[src/rtl/subgroup_rr_scheduler.sv]
// Round-robin grant of one shared resource slot among the NUM_REQ children of a
// hierarchy node; a grant ends on done, on the holder dropping its request, or on a hold timeout.
module subgroup_rr_scheduler #(
    parameter int NUM_REQ  = 5,
    parameter int MAX_HOLD = 16,
    parameter int IDX_W    = $clog2(NUM_REQ),
    parameter int CNT_W    = $clog2(MAX_HOLD)
) (
    input  logic               clk,
    input  logic               rst,
    input  logic [NUM_REQ-1:0] req,
    input  logic               done,
    output logic [NUM_REQ-1:0] gnt,
    output logic [IDX_W-1:0]   gnt_idx,
    output logic               busy,
    output logic               timeout,
    output logic [CNT_W-1:0]   hold_cnt
);

    typedef enum logic {
        IDLE  = 1'b0,
        GRANT = 1'b1
    } state_t;

    state_t             state, state_nx;
    logic [IDX_W-1:0]   ptr, ptr_nx;
    logic [NUM_REQ-1:0] gnt_nx;
    logic [IDX_W-1:0]   gnt_idx_nx;
    logic               busy_nx;
    logic               timeout_nx;
    logic [CNT_W-1:0]   hold_cnt_nx;

    // Wrap-around search split in two: lowest request at or above ptr wins,
    // otherwise the lowest request overall.
    logic               hi_found, lo_found;
    logic [IDX_W-1:0]   hi_idx, lo_idx, sel_idx;

    always_comb begin
        hi_found = 1'b0;
        lo_found = 1'b0;
        hi_idx   = '0;
        lo_idx   = '0;
        for (int k = NUM_REQ - 1; k >= 0; k--) begin
            if (req[k]) begin
                lo_found = 1'b1;
                lo_idx   = IDX_W'(k);
                if (k >= int'(ptr)) begin
                    hi_found = 1'b1;
                    hi_idx   = IDX_W'(k);
                end
            end
        end
        sel_idx = hi_found ? hi_idx : lo_idx;
    end

    logic holder_req;
    logic end_release;
    logic end_hold;

    // gnt is one-hot on the holder, so masking req with it yields the holder's request.
    assign holder_req  = |(req & gnt);
    assign end_release = done || !holder_req;
    assign end_hold    = (hold_cnt == CNT_W'(MAX_HOLD - 1));

    always_comb begin
        state_nx    = state;
        ptr_nx      = ptr;
        gnt_nx      = gnt;
        gnt_idx_nx  = gnt_idx;
        busy_nx     = busy;
        timeout_nx  = 1'b0;
        hold_cnt_nx = hold_cnt;
        case (state)
            IDLE: begin
                hold_cnt_nx = '0;
                if (lo_found) begin
                    state_nx   = GRANT;
                    gnt_nx     = NUM_REQ'(1) << sel_idx;
                    gnt_idx_nx = sel_idx;
                    busy_nx    = 1'b1;
                end
            end
            GRANT: begin
                if (end_release || end_hold) begin
                    state_nx    = IDLE;
                    gnt_nx      = '0;
                    busy_nx     = 1'b0;
                    hold_cnt_nx = '0;
                    // A release in the same cycle as the limit is a normal end, not a revocation.
                    timeout_nx  = end_hold && !end_release;
                    ptr_nx      = (gnt_idx == IDX_W'(NUM_REQ - 1)) ? '0 : gnt_idx + IDX_W'(1);
                end else begin
                    hold_cnt_nx = hold_cnt + CNT_W'(1);
                end
            end
            default: state_nx = IDLE;
        endcase
    end

    always_ff @(posedge clk) begin
        if (rst) begin
            state    <= IDLE;
            ptr      <= '0;
            gnt      <= '0;
            gnt_idx  <= '0;
            busy     <= 1'b0;
            timeout  <= 1'b0;
            hold_cnt <= '0;
        end else begin
            state    <= state_nx;
            ptr      <= ptr_nx;
            gnt      <= gnt_nx;
            gnt_idx  <= gnt_idx_nx;
            busy     <= busy_nx;
            timeout  <= timeout_nx;
            hold_cnt <= hold_cnt_nx;
        end
    end

endmodule

[config.mk]
export PLATFORM = ihp-sg13g2
export DESIGN_NAME = subgroup_rr_scheduler
export DESIGN_NICKNAME = d
export VERILOG_FILES = /design/src/rtl/subgroup_rr_scheduler.sv
export SDC_FILE = /design/constraint.sdc
export NUM_CORES = 1
export LEC_CHECK = 0
export BUFFER_PORTS_ARGS = -buffer_cell sg13g2_buf_1
export CORE_AREA = 18 18 81 84
export DETAILED_ROUTE_END_ITERATION = 12
export DIE_AREA = 0 0 99 102
export PLACE_DENSITY_LB_ADDON = 0.25
export SETUP_SLACK_MARGIN = 0.15
export SYNTH_ARGS = -nofsm -noshare
export SYNTH_HDL_FRONTEND = slang
export SYNTH_SLANG_ARGS = --single-unit
[constraint.sdc]
create_clock -name clk -period 2.5 [get_ports clk]
set_input_delay 0.375 -clock clk [delete_from_list [all_inputs] [get_ports clk]]
set_output_delay 0.375 -clock clk [all_outputs]
set_load 0.01 [all_outputs]
==> results of run 1 <==
-- worst paths after layout --
path / to / cells past startpoint
setup / recovery: gnt[0] / 6
hold / removal: hold_cnt[3] / 2
setup reg to reg: gnt[0] / 6
hold reg to reg: hold_cnt[3] / 2
-- critical path: stages, from the launching register on --
cell and delay, ns:
dfrbpq_1 0.24, o21ai_1 0.20, a221oi_1 0.12, o21ai_1 0.21, nand3_1 0.12, or3_1 0.17
a21oi_2 0.06
-- state kept, by name (all words and copies together) (netlist names) --
| register | flops |
|---|---|
| timeout | 1 |
| gnt_idx | 3 |
| busy | 1 |
| ptr | 3 |
| hold_cnt | 4 |
| state | 1 |
| gnt | 5 |
-- Yosys cell counts --
library cell | n | area, um2
dlygate4sd2_1 | 1 | 14.5
nor2_2 | 1 | 10.9
o21ai_1 | 6 | 54.4
xor2_1 | 2 | 29.0
inv_1 | 10 | 54.4
nand2_1 | 11 | 79.8
nand3b_1 | 1 | 12.7
nor3_1 | 5 | 45.4
nand2b_1 | 1 | 9.07
a221oi_1 | 2 | 29.0
nand4_1 | 1 | 10.9
a21oi_1 | 10 | 90.7
a21oi_2 | 3 | 43.5
nor2_1 | 20 | 145
and3_1 | 1 | 12.7
nor2b_1 | 2 | 18.1
tiehi | 1 | 7.26
xnor2_1 | 2 | 29.0
or3_1 | 1 | 12.7
and2_1 | 2 | 18.1
or2_1 | 2 | 18.1
dfrbpq_1 | 18 | 882
a21o_1 | 1 | 12.7
nand3_1 | 6 | 54.4
nand2_2 | 1 | 10.9
a22oi_1 | 5 | 54.2
-- area by class of cell --
class | count | area (um2)
Fill cell | 249 | 1930
Sequential cell | 18 | 882
Multi-Input combinational cell | 86 | 802
Timing Repair Buffer | 22 | 160
Tie cell | 18 | 131
Inverter | 10 | 54.4
Clock buffer | 5 | 45.4
Clock inverter | 2 | 10.9
-- cell families (layout without fill, tap and decap cells) --
kind of cell           after synthesis  count (layout)  share of synthesized area (%)
AND/OR/NAND/NOR                     55              55                           26.1
buffers and inverters               11              39                           3.92
flip-flops                          18              18                           50.1
XOR/XNOR                             4               4                           3.30
other                                1              18                          0.412
AO/OA/AOI/OAI                       27              27                           16.2
-- per-stage QoR --
| step | util, % | std cells |
|---|---|---|
| floorplan | - | 133 |
| global placement | 50.6 | 154 |
| detailed placement | 50.6 | 154 |
| CTS | 52.0 | 161 |
| global route | 52.0 | 161 |
| finish | 52.0 | 161 |
-- power by group --
part	switching (uW)	internal, uW	total (uW)
sequential	15.1	414	429
combinational	54.8	32.2	87.0
clock	66.3	42.2	109
-- metal layers --
layer	routed length (um)	up-vias
Metal2	1910	376
Metal1	-	480
Metal5	0	-
Metal4	101	0
Metal3	1380	28
==> impl_metrics.json, run 1 <==
{
  "leakage_uw": 0.125,
  "avgSynthCellArea_um2": 15.2,
  "grt_max_degree": 9,
  "first_pass_iters": 4,
  "setup_viol": 0,
  "hpwl_mm": 2.65,
  "std_cell_rows": 17,
  "area.growth.synth_to_final_pct": 18.5,
  "crit_path_start_kind": "register",
  "hp-class": "reg2reg",
  "yosys_warnings": 1,
  "avgRoutedWirePerCell_um": 21.1,
  "cts-root-buf": "buf_2",
  "fin_worst_skew_ns": 0.00816,
  "ant_nets": 0,
  "timing.hold.ws_ns": 0.314,
  "grt_pass1_wl_mm": 5.62,
  "status": "complete, no violations",
  "synth_area_um2": 1760,
  "metal4_usage_pct": 0,
  "path_max_fanout": 7,
  "gp_congestion": 0.507,
  "postLayoutSetupSlackWorst_ns": 1.27,
  "fin_tns_setup_ns": 0,
  "syn_inst": 116,
  "totalPowerFinal_uw": 624,
  "clock.fmax_ghz": 0.811,
  "clk_latency_ns": 0.20,
  "power_density_nw_per_um2": 300,
  "min_period_ns": 1.23,
  "min_from": "hold_cnt[3]",
  "dp_slack_ns": 1.11,
  "clkTransAtPathRegs_ns": 0.06,
  "worstMarginPinSlew_ns": 0.240,
  "grt_busiest_layer": "Metal2",
  "layout_commonest_cell": "buf_1",
  "n_antenna_cell": 0,
  "path_class": "reg2reg",
  "tap_cells": 0,
  "drv_cap": 0,
  "arrival_ns": 1.31,
  "final_hold_viol_count": 0,
  "peakVddDrop_mv": 1.85,
  "post_drt_via_cell_ratio": 5.49,
  "seq_area_frac_synth_pct": 50.1,
  "port_buffers": 21,
  "finalInstanceArea_um2": 2080,
  "cts_tree": "built",
  "metal3_usage_pct": 7.66,
  "dieArea_um2": 10100,
  "finalCritPeriodShare_pct": 49.3,
  "core_area_um2": 4010,
  "startpoint": "ptr[1]",
  "slew_headroom_pct": 90.4,
  "drive_above_1_share_pct": 6.21,
  "post-cts-setup-buffers": 0,
  "end_kind": "register",
  "die_h_um": 102,
  "die_x_um": 99,
  "num_vias": 884,
  "synth-seq-cells": 18,
  "ys_types": 26,
  "rr_startpoint": "ptr[1]",
  "start_util_pct": 43.9,
  "route.detailed.drc": 0,
  "antenna_found_initial": 0,
  "cts_resized": 0,
  "clk_path_buf_depth": 2,
  "place_area_um2": 2030,
  "layout_common_cells": "22 x buf_1, 20 x nor2_1, 18 x dfrbpq_1, 18 x tiehi, 12 x inv_1",
  "crit_required_ns": 2.58,
  "ios": 22,
  "nNetsFinal": 169,
  "cts_hold_buf": 0,
  "drv_slew": 0,
  "drt-initial-drc-count": 74,
  "overflow": 0,
  "r2r_slack_ns": 1.27,
  "drv_fanout": 0,
  "grt_usage_pct": 5.27,
  "grt_pass1_vias": 895,
  "grt_use_metal2_pct": 14.1,
  "numCtsBuffers": 5,
  "rsz0062_at_grt": "no",
  "totalWireLength_mm": 3.39,
  "htree_levels": 2,
  "clock-sinks": 18
}
Note: power is estimated with default switching activity, not from simulation.
==> run 2, diff against run 1 <==
clock period = 1.1 ns   (was 2.5 ns; I/O delays follow)
==> impl_metrics.json, run 2 (synthesis results as in run 1) <==
{
  "status": "complete, no violations",
  "die_h_um": 102,
  "start_util_pct": 43.9,
  "min_period_ns": 1.03,
  "ios": 22,
  "first_pass_iters": 4,
  "antenna_found_initial": 0,
  "ant_nets": 0,
  "finalCritPeriodShare_pct": 94.0,
  "slew_headroom_pct": 92.5,
  "fin_worst_skew_ns": 0.00667,
  "numCtsBuffers": 5,
  "final.fill_count": 226,
  "grt_pass1_vias": 975,
  "power_density_nw_per_um2": 623,
  "clk_latency_ns": 0.19,
  "hpwl_mm": 2.57,
  "leakage_uw": 0.112,
  "crit_path_start_kind": "register",
  "clkTransAtPathRegs_ns": 0.06,
  "layout_commonest_cell": "buf_1",
  "min_from": "rst",
  "cts-root-buf": "buf_2",
  "htree_levels": 2,
  "hp-class": "in2reg",
  "rr_startpoint": "ptr[0]",
  "crit_path_end": "gnt[0]",
  "r2r_slack_ns": 0.07,
  "arrival_ns": 1.10,
  "drive_above_1_share_pct": 18.6,
  "drv_fanout": 0,
  "dieArea_um2": 10100,
  "clock-sinks": 18,
  "tap_cells": 0,
  "path_max_fanout": 5,
  "startpoint": "ptr[0]",
  "clk_path_buf_depth": 2,
  "largest_register_ffs": 5,
  "final_hold_viol_count": 0,
  "core_area_um2": 4010,
  "grt_usage_pct": 5.17,
  "route.detailed.drc": 0,
  "peakVddDrop_mv": 3.32,
  "die_x_um": 99,
  "clock.fmax_ghz": 0.967,
  "end_kind": "register",
  "grt_max_degree": 9,
  "cts_tree": "built",
  "layout_common_cells": "42 x buf_1, 18 x tiehi, 15 x nor2_1",
  "top_regs": "gnt: 5 flops, hold_cnt: 4 flops",
  "n_antenna_cell": 0,
  "totalWireLength_mm": 3.61,
  "post_drt_via_cell_ratio": 5.32,
  "dp_slack_ns": -0.0145,
  "nNetsFinal": 196,
  "port_buffers": 21,
  "drv_slew": 0,
  "grt_pass1_wl_mm": 5.75,
  "cts_hold_buf": 0,
  "drv_cap": 0,
  "gp_congestion": 0.494,
  "place_area_um2": 2060,
  "top_register": "gnt",
  "avgRoutedWirePerCell_um": 19.2,
  "ff2ff_path_depth": 7,
  "overflow": 0,
  "fin_tns_setup_ns": 0,
  "postLayoutSetupSlackWorst_ns": 0.0658,
  "crit_required_ns": 1.16,
  "drt-initial-drc-count": 79,
  "worstMarginPinSlew_ns": 0.187,
  "num_vias": 1000,
  "path_class": "reg2reg",
  "std_cell_rows": 17,
  "area.growth.synth_to_final_pct": 33.8,
  "finalInstanceArea_um2": 2360,
  "worstReg2RegEnd": "gnt[0]",
  "setup_viol": 0,
  "final_util_pct": 58.7,
  "rsz0062_at_grt": "yes"
}
run 2: through the flow:
stage / power (uW) / hold WS, ns / instances
after global placement: 1190 / 0.288 / 158
after CTS: 1450 / 0.190 / 176
after detailed placement: 1190 / 0.296 / 158
after global routing: 1540 / 0.218 / 188
after floorplan: 1120 / 0.224 / 133
final: 1470 / 0.201 / 188
run 2: worst min path at each step:
stage	endpoint	slack [ns]	cells after the start
finish	ptr[0]	0.20	2
global route	ptr[0]	0.22	2
CTS	timeout	0.19	4
detailed placement	busy	0.30	2
global placement	hold_cnt[3]	0.29	2
floorplan	gnt_idx[0]	0.22	1
run 2: layer usage:
metal | routed length (um) | GRT usage (%)
Metal4 | 122 | 0
Metal5 | 0 | 0
Metal2 | 2120 | 13.6
Metal3 | 1370 | 7.66
run 2: repair_timing:
item                                    4_1_cts  5_1_grt
gates resized for setup                       9       11
endpoints found under the setup margin       10       17
setup buffers                                11       12
pin swaps                                    12       12
run 2: cell type report:
| cell class | instances | area (um2) | share of cell area [%] |
|---|---|---|---|
| tie | 18 | 131 | 5.55 |
| inverter | 10 | 56.2 | 2.39 |
| timing repair buffer | 49 | 379 | 16.1 |
| clock inverter | 2 | 10.9 | 0.462 |
| multi-input combinational | 86 | 836 | 35.5 |
| sequential | 18 | 896 | 38.1 |
| clock buffer | 5 | 45.4 | 1.93 |
run 2: worst max-delay path, cell delays in order (launching register included):
cell,delay [ns]
dfrbpq_2,0.21
o21ai_1,0.12
buf_1,0.11
a221oi_1,0.08
nand3_1,0.08
nand2_2,0.08
or3_1,0.17
a21oi_2,0.06
run 2: power by group:
part | switching (uW) | internal [uW] | total [uW]
sequential | 29.3 | 945 | 975
combinational | 146 | 105 | 251
clock | 145 | 95.8 | 241
total | 320 | 1150 | 1470
==> run 3, diff against run 2 <==
ABC_CLOCK_PERIOD_IN_PS = 1100   (was unset)
PLACE_DENSITY = 0.79   (was unset)
PLACE_DENSITY_LB_ADDON = unset   (was 0.25)
==> impl_metrics.json, run 3 (synthesis results as in run 1) <==
{
  "grt_usage_pct": 5.79,
  "hpwl_mm": 2.66,
  "clock.fmax_ghz": 0.883,
  "numCtsBuffers": 5,
  "p_clk_share_pct": 15.7,
  "gp_congestion": 0.517,
  "area.growth.synth_to_final_pct": 35.8,
  "num_vias": 1029,
  "drv_slew": 0,
  "setup_viol": 4,
  "dieArea_um2": 10100,
  "clk_latency_ns": 0.19,
  "port_buffers": 21,
  "totalWireLength_mm": 3.89,
  "n_antenna_cell": 0,
  "netSwitchingFraction_pct": 22.3,
  "internal-power_uw": 1160,
  "htree_levels": 2,
  "min_period_ns": 1.13,
  "leakage_uw": 0.108,
  "clkTransAtPathRegs_ns": 0.05,
  "largest_register_ffs": 5,
  "drv_fanout": 0,
  "cts_hold_buf": 0,
  "die_h_um": 102,
  "post_drt_via_cell_ratio": 5.47,
  "die_x_um": 99,
  "hp-class": "in2reg",
  "drv_cap": 0,
  "top_register": "gnt",
  "avgRoutedWirePerCell_um": 20.7,
  "top_regs": "gnt: 5 flops, hold_cnt: 4 flops",
  "layout_common_cells": "42 x buf_1, 18 x tiehi, 13 x nor2_1",
  "status": "complete, but fails checks",
  "worstMarginPinSlew_ns": 0.186,
  "fin_worst_skew_ns": 0.00100,
  "final_hold_viol_count": 0,
  "end_kind": "register",
  "layout_commonest_cell": "buf_1",
  "crit_required_ns": 1.17,
  "grt_pass1_vias": 1013,
  "clk_path_buf_depth": 2,
  "grt_pass1_wl_mm": 6.22,
  "power.switching_uw": 333,
  "antenna_found_initial": 0,
  "peakVddDrop_mv": 6.20,
  "finalCritPeriodShare_pct": 103,
  "core_area_um2": 4010,
  "cts-root-buf": "buf_2",
  "route.detailed.drc": 0,
  "tap_cells": 0,
  "place_area_um2": 2070,
  "ant_nets": 0,
  "drt-initial-drc-count": 71,
  "grt_max_degree": 8,
  "violations": "setup timing",
  "clock-sinks": 18,
  "fin_tns_setup_ns": -0.0511,
  "start_util_pct": 43.9,
  "nNetsFinal": 196,
  "arrival_ns": 1.21,
  "path_max_fanout": 4,
  "pwr-share-comb_pct": 19.1,
  "drive_above_1_share_pct": 23.9,
  "rsz0062_at_grt": "yes",
  "path_class": "reg2reg",
  "std_cell_rows": 17,
  "final_util_pct": 59.6,
  "slew_headroom_pct": 92.6,
  "overflow": 0,
  "p_seq_share_pct": 65.2,
  "first_pass_iters": 4,
  "power_density_nw_per_um2": 626,
  "ios": 22,
  "finalInstanceArea_um2": 2390,
  "postLayoutSetupSlackWorst_ns": -0.0328,
  "crit_path_start_kind": "register",
  "cts_tree": "built"
}
[run 3: changes by cell type in the layout (fill, tap and decap cells not counted), moves of 2 or more]
cell / before / now
nand2_1: 9 / 7
nand2_2: 3 / 5
dfrbpq_2: 8 / 10
nor2_2: 6 / 8
a21oi_2: 4 / 6
dfrbpq_1: 10 / 8
a21oi_1: 9 / 7
nor2_1: 15 / 13
[run 3: final cells by class]
type,instances,area [um2]
flip-flops and latches,18,900
fillers,235,1620
tie cells,18,131
clock buffers,5,45.4
clock inverters,2,10.9
repair buffers,49,374
inverters,10,54.4
multi-input cells,86,875
[run 3: routing by layer]
| layer | GRT usage, % | vias up | wire length, um |
|---|---|---|---|
| Metal4 | 0.517 | 0 | 229 |
| Metal3 | 7.32 | 43 | 1410 |
| Metal5 | 0 | - | 0 |
| Metal2 | 16.3 | 452 | 2260 |
| Metal1 | - | 534 | - |
[run 3: final timing paths]
| check | start | endpoint | slack, ns | cells past startpoint |
|---|---|---|---|---|
| worst max-delay path | ptr[1] | gnt[2] | -0.03 | 7 |
| worst min-delay path | rst | timeout | 0.18 | 4 |
| worst max register to register | ptr[1] | gnt[2] | -0.03 | 7 |
| worst min register to register | hold_cnt[0] | hold_cnt[0] | 0.30 | 1 |
[run 3: metrics by stage]
| stage | hold slack [ns] | total power [uW] | instances | setup slack [ns] |
|---|---|---|---|---|
| after floorplan | 0.224 | 1120 | 133 | 0.141 |
| after global placement | 0.291 | 1190 | 159 | 0.0419 |
| after detailed placement | 0.299 | 1190 | 159 | 0.000419 |
| after CTS | 0.177 | 1470 | 184 | 0.0724 |
| after global routing | 0.186 | 1570 | 188 | -0.0925 |
| final | 0.181 | 1500 | 188 | -0.0328 |
[run 3: repair_timing]
item                                   4_1_cts  5_1_grt
endpoints found under the hold margin        0        0
gates resized for setup                     18       13
setup buffers                               18        4
setup endpoints to repair                   13       16
pin swaps                                   15       12
[run 3: power by group through the flow]
stage	clock network (uW)	registers (uW)	logic [uW]
floorplan	0	989	132
global placement	0	987	199
detailed placement	0	988	205
CTS	244	973	253
global route	276	978	319
finish	235	976	286
[run 3: worst max-delay path: stages, from the launching register on]
cell and delay (ns):
dfrbpq_2 0.22, o21ai_1 0.09, buf_1 0.09, a221oi_1 0.20, nand3_1 0.18, and2_1 0.11, a22oi_1 0.09, nor2_1 0.05
